[src/rtl/pfb_analysis_framer_if.sv]
// Stream bundle for the PFB analysis framer: L-lane input stream, 2L-lane
// overlapped output stream and the sticky alignment flag.
interface pfb_analysis_framer_if #(
    parameter int L = 4,
    parameter int B = 32
);
    logic [L*B-1:0]   s_axis_tdata;
    logic             s_axis_tlast;
    logic             s_axis_tvalid;
    logic             s_axis_tready;
    logic [2*L*B-1:0] m_axis_tdata;
    logic             m_axis_tlast;
    logic             m_axis_tvalid;
    logic             align_err;

    modport slave (
        input  s_axis_tdata, s_axis_tlast, s_axis_tvalid,
        output s_axis_tready, m_axis_tdata, m_axis_tlast, m_axis_tvalid, align_err
    );

    modport master (
        output s_axis_tdata, s_axis_tlast, s_axis_tvalid,
        input  s_axis_tready, m_axis_tdata, m_axis_tlast, m_axis_tvalid, align_err
    );
endinterface

[src/rtl/pfb_analysis_framer.sv]
// Analysis-side framer: pairs each input beat with the beat one half-frame
// earlier to build 50%-overlapped 2L-lane frames, with tlast realignment.
module pfb_analysis_framer #(
    parameter int N = 32,
    parameter int L = 4,
    parameter int B = 32
) (
    input  logic                 aclk,
    input  logic                 areset,
    pfb_analysis_framer_if.slave bus
);
    localparam int D  = N / (2 * L);
    localparam int JW = (D > 1) ? $clog2(D) : 1;
    localparam logic [JW-1:0] J_LAST = JW'(D - 1);

    typedef enum logic {PRIME, RUN} state_t;

    state_t           state_q, state_d;
    logic [JW-1:0]    j_q, j_d;
    logic             rdy_q;
    logic             vld_p0;
    logic             misalign_p0;
    logic [L*B-1:0]   mem [D];
    logic [2*L*B-1:0] data_p1;
    logic             vld_p1;
    logic             last_p1;
    logic             err_q;

    assign vld_p0      = bus.s_axis_tvalid & rdy_q;
    assign misalign_p0 = vld_p0 & bus.s_axis_tlast & (j_q != J_LAST);

    // A misaligned tlast forces the next beat to slot 0 and re-primes the delay line
    always_comb begin
        state_d = state_q;
        j_d     = j_q;
        if (vld_p0) begin
            if (misalign_p0) begin
                j_d     = '0;
                state_d = PRIME;
            end else if (j_q == J_LAST) begin
                j_d     = '0;
                state_d = RUN;
            end else begin
                j_d = j_q + 1'b1;
            end
        end
    end

    always_ff @(posedge aclk or posedge areset) begin
        if (areset) begin
            state_q <= PRIME;
            j_q     <= '0;
            rdy_q   <= 1'b0;
            vld_p1  <= 1'b0;
            last_p1 <= 1'b0;
            data_p1 <= '0;
            err_q   <= 1'b0;
        end else begin
            state_q <= state_d;
            j_q     <= j_d;
            rdy_q   <= 1'b1;
            vld_p1  <= vld_p0 && (state_q == RUN);
            last_p1 <= vld_p0 && (state_q == RUN) && (j_q == J_LAST);
            err_q   <= err_q | misalign_p0;
            // ---- p0 -> p1: old slot data read before this beat overwrites it
            if (vld_p0) begin
                data_p1 <= {bus.s_axis_tdata, mem[j_q]};
            end
        end
    end

    // Delay line is never reset; PRIME keeps stale slots off valid outputs
    always_ff @(posedge aclk) begin
        if (vld_p0) begin
            mem[j_q] <= bus.s_axis_tdata;
        end
    end

    assign bus.s_axis_tready = rdy_q;
    assign bus.m_axis_tdata  = data_p1;
    assign bus.m_axis_tvalid = vld_p1;
    assign bus.m_axis_tlast  = last_p1;
    assign bus.align_err     = err_q;
endmodule

[src/flat_wrapper.sv]
// flat-port wrapper written by rule: the top's interface ports become plain ports
module pfb_analysis_framer_flat 
#(
    parameter int N = 32,
    parameter int L = 4,
    parameter int B = 32
)
  (aclk, areset, bus_s_axis_tdata, bus_s_axis_tlast, bus_s_axis_tvalid, bus_s_axis_tready, bus_m_axis_tdata, bus_m_axis_tlast, bus_m_axis_tvalid, bus_align_err);
  pfb_analysis_framer_if #(.L(L), .B(B)) bus_i ();
  input  logic aclk;
  input  logic areset;
  input wire logic [$bits(bus_i.s_axis_tdata)-1:0] bus_s_axis_tdata;
  input wire logic [$bits(bus_i.s_axis_tlast)-1:0] bus_s_axis_tlast;
  input wire logic [$bits(bus_i.s_axis_tvalid)-1:0] bus_s_axis_tvalid;
  output wire logic [$bits(bus_i.s_axis_tready)-1:0] bus_s_axis_tready;
  output wire logic [$bits(bus_i.m_axis_tdata)-1:0] bus_m_axis_tdata;
  output wire logic [$bits(bus_i.m_axis_tlast)-1:0] bus_m_axis_tlast;
  output wire logic [$bits(bus_i.m_axis_tvalid)-1:0] bus_m_axis_tvalid;
  output wire logic [$bits(bus_i.align_err)-1:0] bus_align_err;
  assign bus_i.s_axis_tdata = bus_s_axis_tdata;
  assign bus_i.s_axis_tlast = bus_s_axis_tlast;
  assign bus_i.s_axis_tvalid = bus_s_axis_tvalid;
  assign bus_s_axis_tready = bus_i.s_axis_tready;
  assign bus_m_axis_tdata = bus_i.m_axis_tdata;
  assign bus_m_axis_tlast = bus_i.m_axis_tlast;
  assign bus_m_axis_tvalid = bus_i.m_axis_tvalid;
  assign bus_align_err = bus_i.align_err;
  pfb_analysis_framer #(.N(N), .L(L), .B(B)) u_core (.aclk(aclk), .areset(areset), .bus(bus_i));
endmodule
[config.mk]
export PLATFORM = asap7
export DESIGN_NAME = pfb_analysis_framer_flat
export DESIGN_NICKNAME = d
export VERILOG_FILES = /design/src/rtl/pfb_analysis_framer_if.sv /design/src/rtl/pfb_analysis_framer.sv /design/src/flat_wrapper.sv
export SDC_FILE = /design/constraint.sdc
export NUM_CORES = 1
export LEC_CHECK = 0
export BUFFER_PORTS_ARGS = -buffer_cell BUFx2_ASAP7_75t_R
export CORE_ASPECT_RATIO = 0.8
export CORE_MARGIN = 1
export CORE_UTILIZATION = 50
export CORNER = BC
export DETAILED_ROUTE_END_ITERATION = 7
export GPL_ROUTABILITY_DRIVEN = 0
export PLACE_DENSITY = 0.71
export RECOVER_POWER = 25
export SYNTH_ARGS = -nofsm -noshare
export SYNTH_HDL_FRONTEND = slang
export SYNTH_SLANG_ARGS = --single-unit
[constraint.sdc]
# times in ps, capacitances in fF
create_clock -name aclk -period 549 [get_ports aclk]
set_input_delay 27.45 -clock aclk [delete_from_list [all_inputs] [get_ports aclk]]
set_output_delay 27.45 -clock aclk [all_outputs]
set_load 2 [all_outputs]
==> flow_metrics.env <==
export IMPL_postCtsSetupRepairBufs=0
export IMPL_vias_per_cell=8.05
export IMPL_dp_final_hpwl_um=7090
export IMPL_relSlewSlack_pct=-78.6
export IMPL_grt_overflow=0
export IMPL_hold_class="in -> reg"
export IMPL_finalWorstSetupSlack_ps=121
export IMPL_track_usage_pct=12.6
export IMPL_diodes=0
export IMPL_cts_root_buf="BUFx8"
export IMPL_period_share_pct=78.0
export IMPL_path_buf_inv=1
export IMPL_synth_comb_area_leader="compound AO/OA/AOI/OAI gates"
export IMPL_max_freq_mhz=2330
export IMPL_drtPass1Iterations=4
export IMPL_cts_resized=0
export IMPL_post_dp_cell_area_um2=556
export IMPL_crit_family="compound AO/OA/AOI/OAI gates"
export IMPL_ys_warn_count=1
export IMPL_mostFrequentLayoutCell="BUFx2"
export IMPL_cts_tree="done"
export IMPL_avgSynthCellArea_um2=0.132
export IMPL_synth_compound_area_share_pct=23.8
export IMPL_synth_xor_area_share_pct=0
export IMPL_grt_pass1_vias=35600
export IMPL_power_density_nw_per_um2=13200
export IMPL_setup_viol=0
export IMPL_dr_wl_m3_um=5930
export IMPL_start_kind="flop"
export IMPL_drcViolationCount=0
export IMPL_drt_iter0_drc=1374
export IMPL_cts_sinks=775
export IMPL_grt_max_degree=171
export IMPL_wl_m2_um=5140
export IMPL_area_growth_syn_to_layout_pct=13.1
export IMPL_total_power_mw=7.99
export IMPL_critPathCaptureType="flop"
export IMPL_hold_viol=0
export IMPL_dp_cells=4596
export IMPL_crit_type="reg -> reg"
export IMPL_arrival_ps=496
export IMPL_die_area_um2=1210
export IMPL_fin_nets=4932
export IMPL_critical_path_slowest_cell="OA211x2"
export IMPL_worstMarginPinSlew_ps=571
export IMPL_wl_per_cell_um=2.57
export IMPL_whs_ps=5.74
export IMPL_syn_inst=4047
export IMPL_cts_buffer_depth=3
export IMPL_irDropWorstVdd_mv=5.43
export IMPL_hold_buffers=430
export IMPL_synthSimpleGateAreaFrac_pct=17.0
export IMPL_coreArea_um2=1070
export IMPL_leakagePower_nw=321
export IMPL_drt_wl_total_um=13100
export IMPL_fin_util_pct=56.8
export IMPL_die_h_um=31.3
export IMPL_ant_nets=0
export IMPL_fin_area_um2=606
export IMPL_synth_seq_area_share_pct=46.5
export IMPL_die_x_um=38.6
export IMPL_maxSlewViolCount=304
export IMPL_tns_ps=0
export IMPL_cp_cell_sequence="BUFx6f -> OA211x2 -> OA31x2"
export IMPL_nFillCells=5375
export IMPL_clkSlewWorstSetupHoldPaths_ps=16
export IMPL_status="complete, but fails checks"
export IMPL_initial_core_util_pct=50.2
export IMPL_synth_fa_ha_area_share_pct=0
export IMPL_cpPeakStageDelay_ps=98
export IMPL_finClkSkew_ps=8.51
export IMPL_dr_total_vias=41100
export IMPL_drv_cap=1
export IMPL_drive_gt1_share_pct=30.5
export IMPL_clk_latency_ps=76
export IMPL_portBuffers=391
export IMPL_ios=392
export IMPL_rows=108
export IMPL_ys_seq_elements=775
export IMPL_cts_buffers=41
export IMPL_syn_area_um2=536
export IMPL_fin_crit_ps=428
export IMPL_layout_cells_non_filler=5103
export IMPL_required_ps=617
export IMPL_most_common_layout_cells="BUFx2 (827), INVx1 (773), AO21x1 (641), DFFHQNx1 (512), TIEHIx1 (264)"
export IMPL_routed_wl_m4_um=1710
export IMPL_pre_cts_slack_ps=221
export IMPL_rsz0062_at_grt="no"
export IMPL_violations="capacitance limit, slew limit"
export IMPL_synth_cell_types=28
export IMPL_critical_path_max_fanout=145
export IMPL_grt_pass1_wl_um=19800
export IMPL_htreeDepth=2
## worst reg2reg max path: cells and delay by family (launching register included)
| kind | cells | stage delay [ps] |
|---|---|---|
| buffers and inverters | 1 | 42 |
| AO/OA/AOI/OAI | 2 | 296 |
| flip-flops | 1 | 82 |
## layout make-up
type                       instances  area (µm²)  area share [%]
tie                              264        11.5            1.91
clock inverter                    11        1.28           0.212
multi-input combinational       2067         219            36.1
inverter                         777        34.2            5.65
tap                              271        7.90            1.30
sequential                       775         249            41.1
timing repair buffer             874        66.2            10.9
clock buffer                      64        16.8            2.78
## power by group
part	switching, mW	internal [mW]	total [mW]
combinational	1.32	1.31	2.63
sequential	0.330	3.37	3.70
clock	0.785	0.869	1.65
total	2.43	5.55	7.99
## Yosys cell counts (all sizes together)
master       n  area (µm²)
OA31       128        28.0
OA211      257        30.0
AO21       641        56.1
NOR2         1      0.0875
DFFASRHQN  263        99.7
AND4       256        26.1
INV        777        34.1
OR5          1       0.117
OR2          1      0.0875
AND2         3       0.262
DFFHQN     512         149
NAND2      257        22.5
AND3         2       0.175
BUF        427        34.1
OR3        129        11.3
TIEHI        1      0.0437
AND5       256        29.9
OAI21        3       0.350
OR4          4       0.408
OA21       128        13.1
## per-layer routing
metal / GRT usage, % / part of all wire [%] / up-vias
M6: 0 / 0 / 0
M4: 3.08 / 13 / 331
M5: 2.04 / 2.6 / 0
M1: - / - / 15200
M2: 33.2 / 39 / 22400
M3: 23.7 / 45 / 3135
M7: 0 / 0 / -
## sequential cells by signal, indices dropped and copies added, names as in the netlist
name	count
u_core.state_q	1
u_core.bus.align_err	1
u_core.bus.m_axis_tlast	1
u_core.bus.m_axis_tdata	256
u_core.mem	512
u_core.bus.s_axis_tready	1
u_core.bus.m_axis_tvalid	1
u_core.j_q	2
## final timing paths
check                                            from                                       end  slack [ps]  cells after the start
max                         u_core.j_q[0]$_DFFE_PP0P_   u_core.bus.m_axis_tdata[98]$_DFFE_PP0P_         121                      3
min                              bus_s_axis_tdata[19]               u_core.mem[3][19]$_DFFE_PP_           6                      5
max reg2reg                 u_core.j_q[0]$_DFFE_PP0P_   u_core.bus.m_axis_tdata[98]$_DFFE_PP0P_         121                      3
min reg2reg                u_core.state_q$_DFFE_PP0P_                u_core.state_q$_DFFE_PP0P_          39                      1
max in group asynchronous                      areset  u_core.bus.m_axis_tdata[123]$_DFFE_PP0P_         238                      5
min in group asynchronous                      areset  u_core.bus.m_axis_tdata[148]$_DFFE_PP0P_          82                      4
## logic make-up (layout without fill, tap and decap cells)
logic type,after synthesis,in the layout
AO/OA/AOI/OAI,1157,1157
AND/OR/NAND/NOR,910,910
other,1,264
flip-flops,775,775
buffers and inverters,1204,1726
No activity file was read; power rests on OpenSTA's default activity.
